$ cat config.mk
export PLATFORM = asap7
export DESIGN_NAME = xc_sha3_idx_decode
export DESIGN_NICKNAME = d
export VERILOG_FILES = /design/src/rtl/xc_sha3_defs.sv /design/src/rtl/xc_sha3_mod5.sv /design/src/rtl/xc_sha3_idx_decode.sv
export SDC_FILE = /design/constraint.sdc
export NUM_CORES = 1
export LEC_CHECK = 0
export ABC_AREA = 1
export BUFFER_PORTS_ARGS = -buffer_cell BUFx4_ASAP7_75t_R
export CAP_MARGIN = 10
export CELL_PAD_IN_SITES_DETAIL_PLACEMENT = 1
export CELL_PAD_IN_SITES_GLOBAL_PLACEMENT = 2
export CORE_ASPECT_RATIO = 1.1
export CORE_MARGIN = 1
export CORE_UTILIZATION = 38
export CORNER = WC
export DETAILED_ROUTE_END_ITERATION = 7
export GPL_TIMING_DRIVEN = 0
export PLACE_DENSITY_LB_ADDON = 0.05
export SYNTH_ARGS = -nofsm -noshare
export SYNTH_HDL_FRONTEND = slang
export SYNTH_SLANG_ARGS = --single-unit
$ cat constraint.sdc
# times in ps, capacitances in fF
create_clock -name clock -period 1240 [get_ports clock]
set_input_delay 248 -clock clock [delete_from_list [all_inputs] [get_ports clock]]
set_output_delay 248 -clock clock [all_outputs]
set_load 2 [all_outputs]
$ cat src/rtl/xc_sha3_defs.sv
// Shared definitions for the SHA3 lane-index decode path: lane count, FSM states, row width.
package xc_sha3_defs;

  localparam int LANES = 25;

  localparam logic [4:0] ROW_W = 5'd5;

  typedef enum logic [1:0] {
    IDLE = 2'd0,
    DIV  = 2'd1,
    PINV = 2'd2,
    DONE = 2'd3
  } state_t;

endpackage

$ cat src/rtl/xc_sha3_mod5.sv
// Combinational mod-5 reduction for inputs 0..16 using compare/subtract, no divider.
module xc_sha3_mod5 (
  input  logic [4:0] val,
  output logic [2:0] res
);

  logic [4:0] red;

  always_comb begin
    red = val;
    if (val >= 5'd15)      red = val - 5'd15;
    else if (val >= 5'd10) red = val - 5'd10;
    else if (val >= 5'd5)  red = val - 5'd5;
    res = red[2:0];
  end

endmodule

$ cat src/rtl/xc_sha3_idx_decode.sv
// Recovers Keccak lane coordinates (x, y) from a scaled lane address, optionally undoing pi.
module xc_sha3_idx_decode
  import xc_sha3_defs::*;
#(
  parameter int LANES_P = LANES
) (
  input  logic        clock,
  input  logic        reset,
  input  logic        req_valid,
  output logic        req_ready,
  input  logic [31:0] addr,
  input  logic [1:0]  shamt,
  input  logic        f_pinv,
  output logic        rsp_valid,
  input  logic        rsp_ready,
  output logic [4:0]  x,
  output logic [4:0]  y,
  output logic        err
);

  state_t     state, state_next;
  logic [4:0] rem, rem_next;
  logic [2:0] ycnt, ycnt_next;
  logic [4:0] x_q, x_next;
  logic [4:0] y_q, y_next;
  logic       err_q, err_next;
  logic       pinv_q, pinv_next;

  logic [31:0] idx;
  logic [31:0] low_mask;
  logic        misaligned;
  logic        out_of_range;
  logic [4:0]  pinv_sum;
  logic [2:0]  pinv_mod;

  assign idx          = addr >> shamt;
  assign low_mask     = (32'h1 << shamt) - 32'h1;
  assign misaligned   = (addr & low_mask) != 32'h0;
  assign out_of_range = idx >= 32'(LANES_P);

  // Inverse pi: x' = (x + 3y) mod 5, sum never exceeds 16.
  assign pinv_sum = x_q + (y_q << 1) + y_q;

  xc_sha3_mod5 u_mod5 (
    .val (pinv_sum),
    .res (pinv_mod)
  );

  assign req_ready = (state == IDLE) && !reset;
  assign rsp_valid = (state == DONE);
  assign x         = x_q;
  assign y         = y_q;
  assign err       = err_q;

  always_ff @(posedge clock or posedge reset) begin
    if (reset) begin
      state  <= IDLE;
      rem    <= 5'd0;
      ycnt   <= 3'd0;
      x_q    <= 5'd0;
      y_q    <= 5'd0;
      err_q  <= 1'b0;
      pinv_q <= 1'b0;
    end else begin
      state  <= state_next;
      rem    <= rem_next;
      ycnt   <= ycnt_next;
      x_q    <= x_next;
      y_q    <= y_next;
      err_q  <= err_next;
      pinv_q <= pinv_next;
    end
  end

  always_comb begin
    state_next = state;
    rem_next   = rem;
    ycnt_next  = ycnt;
    x_next     = x_q;
    y_next     = y_q;
    err_next   = err_q;
    pinv_next  = pinv_q;

    case (state)
      IDLE: begin
        if (req_valid) begin
          ycnt_next = 3'd0;
          pinv_next = f_pinv;
          if (misaligned || out_of_range) begin
            err_next   = 1'b1;
            x_next     = 5'd0;
            y_next     = 5'd0;
            state_next = DONE;
          end else begin
            err_next   = 1'b0;
            rem_next   = idx[4:0];
            state_next = DIV;
          end
        end
      end
      DIV: begin
        // Repeated subtraction: ycnt ends as idx/5, rem as idx%5.
        if (rem >= ROW_W) begin
          rem_next  = rem - ROW_W;
          ycnt_next = ycnt + 3'd1;
        end else begin
          x_next     = rem;
          y_next     = {2'b00, ycnt};
          state_next = pinv_q ? PINV : DONE;
        end
      end
      PINV: begin
        x_next     = {2'b00, pinv_mod};
        y_next     = x_q;
        state_next = DONE;
      end
      DONE: begin
        if (rsp_ready) state_next = IDLE;
      end
      default: state_next = IDLE;
    endcase
  end

endmodule

# --- Yosys cells after proc, flatten, opt, wreduce, memory -nomap -nowiden ---
# Cells that the tools add are included.
classes:
  n_addsub: 8
  n_lt_le_gt_ge: 5
  n_eq_ne: 9
  shifts: 2
  n_mux: 23
  n_bitwise: 1
  n_reduce_logical: 12
ops:
  columns: ["op", "n"]
  rows:
  - ["5-bit two-way mux", 7]
  - ["32-bit AND", 1]
  - ["32-bit by 5-bit greater-or-equal comparator with 1-bit output, second input constant", 1]
  - ["32-bit nonzero test", 1]
  - ["1-bit by 2-bit << shifter with 32-bit output, first input constant", 1]
  - ["32-bit by 2-bit right shift with 32-bit output", 1]
  - ["32-bit by 1-bit subtractor with 32-bit output, second input constant", 1]
  - ["5-bit case mux with 3 select lines", 2]
  - ["3-bit two-way mux", 5]
  - ["5-bit adder", 2]
  - ["5-bit by 3-bit greater-or-equal comparator with 1-bit output, second input constant", 2]
  - ["5-bit by 4-bit greater-or-equal comparator with 1-bit output, second input constant", 2]
  - ["5-bit case mux with 2 select lines", 1]
  - ["2-bit two-way mux", 4]
  - ["2-bit inequality test, second input constant", 4]
  - ["2-bit case mux with 4 select lines", 1]
  - ["4-bit AND reduction", 2]
  - ["3-bit case mux with 2 select lines", 1]
  - ["3-bit AND reduction", 2]
  - ["3-bit subtractor, second input constant", 2]
  - ["5-bit by 3-bit subtractor with 5-bit output, second input constant", 1]
  - ["2-bit equality test, second input constant", 2]
  - ["2-bit by 1-bit inequality test with 1-bit output, second input constant", 2]
  - ["3-bit by 1-bit adder with 3-bit output, second input constant", 1]
  - ["10 further kinds", 11]
word_totals:
  reg_bits: 22
  input_bits: 39
  out_inout_bits: 13

# --- Logic depth before layout (Yosys ltp) ---
# Gate-level depths: netlist of the first run.
logic_depth:
  ltp_word: 8
  depth_mapped: 13

# --- Hierarchy ---
# From an unflattened synthesis of the first run, not the netlist that was laid out.
unflattened:
  hier_cells: 300
  area_unflattened_um2: 35.517
modules_own_cells:
  columns: ["mod", "n_inst", "cells_each", "area_per_inst_um2", "seq_area_each_um2"]
  rows:
  - ["xc_sha3_idx_decode", 1, 265, 32.047, 8.340]
  - ["xc_sha3_mod5", 1, 35, 3.470, 0.000]

# --- Worst setup path after synthesis of the first run ---
# OpenSTA, ideal clock, no wires.
synth_path:
  path_type: "reg-to-reg"
  start: "reg y_q[1] (netlist: y[1])"
  end: "reg x_q[1] (netlist: x[1])"
  setup_time_ps: 37.4
  arrival_time_ps: 735.9
  required_ps: 1202.6
  setup_slack_ps: 466.7
  stages_incl_launch_ff: 11
  path_cell_list: "DFFASRHQNx1 -> FAx1 -> AND2x2 -> FAx1 -> INVx1 -> NOR2x1 -> AOI21x1 -> AOI211x1 -> AOI21x1 -> OAI21x1 -> AOI21x1"
synth_via:
  elab_chain_len: 7
  word_cells_on_any_way: 12
  cone_classes: "add/sub (5); order compare (3); mux (4)"
synth_rtl:
  columns: ["element", "line_no", "source"]
  rows:
  - ["start: declaration", "xc_sha3_idx_decode.sv:25", "logic [4:0] y_q, y_next;"]
  - ["start signal: assignment", "xc_sha3_idx_decode.sv:69", "y_q <= y_next;"]
  - ["5-bit adder", "xc_sha3_idx_decode.sv:42", "assign pinv_sum = x_q + (y_q << 1) + y_q;"]
  - ["5-bit adder *", "xc_sha3_idx_decode.sv:42", null]
  - ["5-bit by 3-bit greater-or-equal comparator with 1-bit output", "xc_sha3_mod5.sv:13", "else if (val >= 5'd5) red = val - 5'd5;"]
  - ["3-bit two-way mux", "xc_sha3_mod5.sv:13", null]
  - ["3-bit two-way mux", "xc_sha3_mod5.sv:12", "else if (val >= 5'd10) red = val - 5'd10;"]
  - ["3-bit two-way mux *", "xc_sha3_mod5.sv:11", "if (val >= 5'd15) red = val - 5'd15;"]
  - ["5-bit case mux with 3 select lines *", "xc_sha3_idx_decode.sv:84", "case (state)"]
  - ["end signal: assignment", "xc_sha3_idx_decode.sv:68", "x_q <= x_next;"]
  - ["end: declaration", "xc_sha3_idx_decode.sv:24", "logic [4:0] x_q, x_next;"]
# Every way passes the cells marked *; elsewhere a longest branch is shown, timed or not.
# A chain may end at the register's enable or synchronous reset.

# --- Worst setup path in the final report of the first run ---
# Ends and elaborated chain as after synthesis.

==> results of run 1 <==
[cell usage in the layout (no fill, tap or decap), types with 2 or more instances in the layout]
| master | n |
|---|---|
| BUFx4 | 50 |
| INVx1 | 42 |
| NOR2x1 | 34 |
| AOI21x1 | 25 |
| AO21x1 | 22 |
| NAND2x1 | 22 |
| DFFASRHQNx1 | 22 |
| TIEHIx1 | 22 |
| OAI21x1 | 20 |
| AND2x2 | 15 |
| OA21x2 | 11 |
| AND3x1 | 9 |
| XOR2x2 | 7 |
| OR4x1 | 5 |
| AOI211x1 | 5 |
| BUFx3 | 4 |
| INVx2 | 4 |
| INVx3 | 4 |
| AOI22x1 | 3 |
| FAx1 | 3 |
| BUFx2 | 3 |
| BUFx6f | 2 |
| NAND3x1 | 2 |
| AO22x1 | 2 |
| NAND2x2 | 2 |
| OAI22x1 | 2 |
| XNOR2x2 | 2 |
[per-stage QoR]
step	instance area, um2	power [mW]	util (%)	cells	worst slack (ps)
after floorplan	33.5	0.162	-	297	467
after global placement	40.6	0.183	49.1	417	393
after detailed placement	40.6	0.184	49.1	417	380
after CTS	40.9	0.192	49.5	421	369
after global routing	41.1	0.202	49.7	422	337
final	41.1	0.190	49.7	422	376
[report_power, final]
group,leakage (nW),switching [mW],internal [mW]
clock,3.89,0.00545,0.00226
combinational,374,0.0906,0.0612
sequential,49.4,0.00561,0.0246
total,428,0.102,0.0881
[final timing paths]
check                           start      to  slack (ps)  cells after the start
worst max-delay path             y[1]    x[1]         376                     10
worst min register to register   y[4]    y[4]          94                      1
max in group asynchronous       reset  rem[3]         968                      3
worst max register to register   y[1]    x[1]         376                     10
worst min-delay path             y[4]    y[4]          94                      1
min in group asynchronous       reset    x[4]         185                      2
[state kept, by name, summed over array words and instances, names as in the netlist]
signal,flops
err,1
pinv_q,1
rem,5
state,2
x,5
y,5
ycnt,3
[layer usage]
layer	vias to the layer above	share of wire, %	global-route usage [%]
M4	32	5.5	1.81
M2	1312	35	13.4
M7	-	0	0
M6	0	0	0
M5	0	5.8	2.85
M1	1020	-	-
M3	81	54	15.1
[critical path, stage by stage, from the launching register on]
cell	delay, ps
DFFASRHQNx1	136
FAx1	208
AND2x2	72
FAx1	136
INVx1	85
NOR2x1	42
AOI21x1	53
AOI211x1	35
AOI21x1	28
OAI21x1	20
AOI21x1	22
[final cells by class]
type / count / area (um2) / share of cell area, %
inverters: 50 / 2.38 / 5.78
tie cells: 22 / 0.962 / 2.34
multi-input cells: 197 / 21.2 / 51.5
flip-flops and latches: 22 / 8.34 / 20.3
well taps: 70 / 2.04 / 4.96
plain buffers: 6 / 0.642 / 1.56
repair buffers: 51 / 5.31 / 12.9
clock inverters: 1 / 0.0729 / 0.177
clock buffers: 3 / 0.219 / 0.532
[cell families after synthesis]
| family | Yosys count |
|---|---|
| other cells | 1 |
| buf+inv | 56 |
| fa+ha+maj | 3 |
| compound gates | 92 |
| simple gates | 92 |
| xor+xnor | 10 |
| flops | 22 |
==> impl_metrics.csv, run 1 <==
group,metric,value,unit
status,status,"finished, final reports clean",
routing,first_iter_violations,29,
clocking,h-tree-depth,1,
synthesis,synthesis.area,32.5,um2
routing,ant_nets,0,
routing,dr_wl_m3,350,um
power_and_ir_drop,p_per_area,4620,mW/mm2
die,fp.dieH,11.7,um
timing,fmax,1160,MHz
synthesis,ys_seq_area_share,25.6,%
synthesis,netlist_instances,276,
synthesis,synth-main-ff-cell,"DFFASRHQNx1",
synthesis,synth_top_area_cell,"DFFASRHQNx1",
timing,worst_pin_slew,245,ps
synthesis,synth_xor_area_share,4.97,%
synthesis,synth_top_area_share,25.6,%
timing,layout_min_cycle_time,864,ps
synthesis,avgSynthCellArea,0.118,um2
timing,fin_skew,6.94,ps
routing,vias,2445,
grt,grt_max_degree,24,
clocking,postCtsSetupBuffers,0,
routing,dr_wl_m4,36,um
worst_setup_path,cp.required,1288,ps
die,row_count,35,
synthesis,synth_comb_area_leader,"compound AO/OA/AOI/OAI gates",
job,max-cap-violations,0,
die,dieArea,127,um2
routing,drt_first_pass_iters,3,
grt,grt_pass1_wl,1130,um
grt,grt_pass1_vias,2578,
synthesis,yosysWarnings,1,
worst_setup_path,critPathKind,"reg -> reg",
synthesis,synth-seq-cells,22,
clocking,cts_hold_buffers,0,
placement,dp_hpwl,573,um
cells_and_area,layout-drive-gt1-share,31.0,%
timing,relSlewSlack,23.5,%
cells_and_area,fillers,636,
grt,gr-total-overflow,0,
synthesis,synthTopCellsByCount,"INVx1 (43), NOR2x1 (34), AOI21x1 (25)",
routing,drcViolationCount,0,
worst_setup_path,cp_max_fo,6,
hold_path,hold_path_class,"reg -> reg",
worst_setup_path,worst_ep_arrival_time,912,ps
synthesis,synthSimpleGateAreaFrac,26.2,%
timing,fin_tns_setup,0,ps
routing,wl_per_cell,1.55,um
cells_and_area,antenna_cells,0,
placement,port_buffers,50,
clocking,clk_latency,74,ps
clocking,cts_sinks,22,
die,core,82.7,um2
timing,rsz0062_at_grt,"no",
clocking,clkTransAtPathRegs,63,ps
worst_setup_path,critPathLaunchType,"flip-flop",
timing,final_hold_viol_count,0,
clocking,cts_resized,0,
power_and_ir_drop,p_leak,428,nW
worst_setup_path,cp-end-kind,"flip-flop",
routing,wl_m2,228,um
routing,wirelength,653,um
timing,period_share,69.7,%
power_and_ir_drop,irDropWorstVdd,0.00160,V
clocking,cts_buffers,3,
cells_and_area,area_growth,26.3,%
clocking,cts-root-buf,"BUFx2",
timing,setup_viol,0,
routing,avgViaCountPerCell,5.79,
synthesis,synth_adder_area_share,1.88,%
synthesis,yosysMostFrequentCell,"INVx1",
die,die_x,10.8,um
die,start_util,39.4,%
placement,gp_congestion,0.527,
grt,grt.total_usage,6.85,%
synthesis,synth_cell_types,32,
synthesis,async_flop_share,100,%
timing,whs,93.8,ps
synthesis,synth.area.top_cells,"DFFASRHQNx1 (26%), NOR2x1 (9.1%), AOI21x1 (9.0%), OAI21x1 (7.2%), AO21x1 (5.9%)",
cells_and_area,finalNetCount,395,
timing,maxSlewViolCount,0,
die,pin_count,52,
clocking,cts_buffer_depth,2,
clocking,cts_tree,"built",
synthesis,synth_compound_area_share,32.0,%
Note: power is estimated with default switching activity, not from simulation.
==> inputs of run 2 (changes only) <==
- CORE_UTILIZATION: 38 -> 35
- clock period: 1240 -> 860 ps (I/O delays scaled with it)
==> run 2 against run 1 <==
  * Global-route usage is 0.47 points lower
  * Clock-buffer cell count unchanged
  * Combinational power rose by 45%
  * First-iteration DRC count fell by 48%
  * Power rose by 44%
  * Largest power group unchanged
  * Critical path depth fell by 1
  * Critical endpoint unchanged
  * Sequential share of layout area down 0.093 points
  * Cell area up 0.46%
  * Hold slack lost 1.3 ps
  * Setup slack got worse by 300 ps
  * Via count down 1.1%
  * Largest cell class unchanged
  * Die area grew 7.0%
==> impl_metrics.csv, run 2 (synthesis gave the netlist of run 1 again) <==
group,metric,value,unit
worst_setup_path,crit_path_end,"x[1]",
timing,fmax,1280,MHz
routing,drt_first_pass_iters,2,
clocking,cts_resized,0,
routing,wl_per_cell,1.56,um
timing,setup_viol,0,
grt,grt_max_degree,24,
timing,fin_skew,8.57,ps
power_and_ir_drop,irDropWorstVdd,0.00261,V
clocking,h-tree-depth,1,
cells_and_area,final_cell_mix,"BUFx4 (50), INVx1 (42), NOR2x1 (34)",
power_and_ir_drop,total_power,0.274,mW
routing,first_iter_violations,15,
timing,worst_pin_slew,191,ps
grt,grt_pass1_vias,2573,
die,start_util,35.7,%
routing,dr_wl_m4,40,um
worst_setup_path,critPathKind,"reg -> reg",
grt,gr-total-overflow,0,
worst_setup_path,r2r_end,"x[1]",
timing,relSlewSlack,40.2,%
timing,final_hold_viol_count,0,
clocking,cts_buffers,3,
clocking,cts_tree,"built",
cells_and_area,finalNetCount,396,
worst_setup_path,reg2reg_from,"y[1]",
status,status,"finished, final reports clean",
die,row_count,37,
clocking,clk_latency,75,ps
power_and_ir_drop,p_leak,429,nW
routing,dr_wl_m3,368,um
timing,maxSlewViolCount,0,
timing,whs,92.5,ps
worst_setup_path,r2r_setup_slack,80,ps
cells_and_area,final_util,45.3,%
die,die_x,11.2,um
worst_setup_path,critPathLaunchType,"flip-flop",
routing,wl_m2,229,um
worst_setup_path,crit_start,"y[1]",
routing,drcViolationCount,0,
hold_path,hold_path_class,"reg -> reg",
placement,gp_congestion,0.525,
timing,fin_tns_setup,0,ps
clocking,cts_buffer_depth,2,
cells_and_area,antenna_cells,0,
clocking,clkTransAtPathRegs,66,ps
cells_and_area,final_common_cell,"BUFx4",
grt,grt_pass1_wl,1140,um
worst_setup_path,r2r_cells,9,
cells_and_area,layout-drive-gt1-share,31.2,%
routing,vias,2418,
timing,period_share,90.7,%
worst_setup_path,worst_ep_arrival_time,827,ps
power_and_ir_drop,p_per_area,6650,mW/mm2
routing,wirelength,664,um
routing,avgViaCountPerCell,5.66,
die,pin_count,52,
die,fp.dieH,12.1,um
clocking,cts-root-buf,"BUFx2",
routing,ant_nets,0,
timing,layout_min_cycle_time,780,ps
cells_and_area,area_growth,26.9,%
placement,place_ws,9.49,ps
placement,dp_hpwl,583,um
die,dieArea,136,um2
timing,worst_slack,80.0,ps
job,max-cap-violations,0,
worst_setup_path,cp.required,907,ps
worst_setup_path,cp_max_fo,5,
worst_setup_path,cp-end-kind,"flip-flop",
die,core,91.2,um2
placement,port_buffers,50,
timing,rsz0062_at_grt,"no",
grt,grt.total_usage,6.38,%
clocking,cts_sinks,22,
==> run 2: cell count changes in the layout (fill, tap and decap cells not counted), sizes merged <==
cell and delta:
BUF +1
==> run 2: per-layer routing <==
| layer | track usage (%) | part of all wire, % | vias to the layer above |
|---|---|---|---|
| M6 | 0 | 0 | 0 |
| M1 | - | - | 1023 |
| M4 | 1.71 | 6.0 | 26 |
| M5 | 2.21 | 3.9 | 0 |
| M2 | 12.2 | 34 | 1293 |
| M3 | 14.6 | 55 | 76 |
| M7 | 0 | 0 | - |
==> run 2: repair_timing <==
item | in CTS | in global routing
hold buffers | 0 | 0
setup buffers | 1 | 0
endpoints found under the setup margin | 1 | 0
==> run 2: worst min-delay path by stage <==
stage,start,to,slack [ps],depth (start not counted)
final,x[4],y[4],92,1
after CTS,x[4],y[4],93,1
after global placement,x[4],y[4],94,1
after global routing,y[4],y[4],96,1
after detailed placement,y[4],y[4],94,1
after floorplan,x[4],y[4],88,1
==> run 2: final cells by class <==
cell class	instances	area, um2
clock buffer	3	0.219
timing repair buffer	52	5.38
clock inverter	1	0.0729
tap	74	2.16
tie	22	0.962
fill	662	49.9
sequential	22	8.34
multi-input combinational	197	21.2
buffer	6	0.642
inverter	50	2.38
==> run 2: report_power, final <==
| group | internal [mW] | total (mW) | switching [mW] |
|---|---|---|---|
| clock network | 0.00325 | 0.0111 | 0.00788 |
| registers | 0.0355 | 0.0437 | 0.00815 |
| logic | 0.0889 | 0.220 | 0.130 |
| total | 0.128 | 0.274 | 0.146 |
==> run 2: critical path, stage by stage, from the launching register on <==
cell and delay [ps]:
DFFASRHQNx1 131, FAx1 167, FAx1 176, INVx1 80
NOR2x1 41, AOI21x1 53, AOI211x1 35, AOI21x1 27
OAI21x1 20, AOI21x1 22
==> run 2: stage by stage <==
| step | area, um2 | std cells |
|---|---|---|
| floorplan | 33.5 | 297 |
| global placement | 40.7 | 421 |
| detailed placement | 40.7 | 421 |
| CTS | 41.1 | 426 |
| global route | 41.3 | 427 |
| finish | 41.3 | 427 |
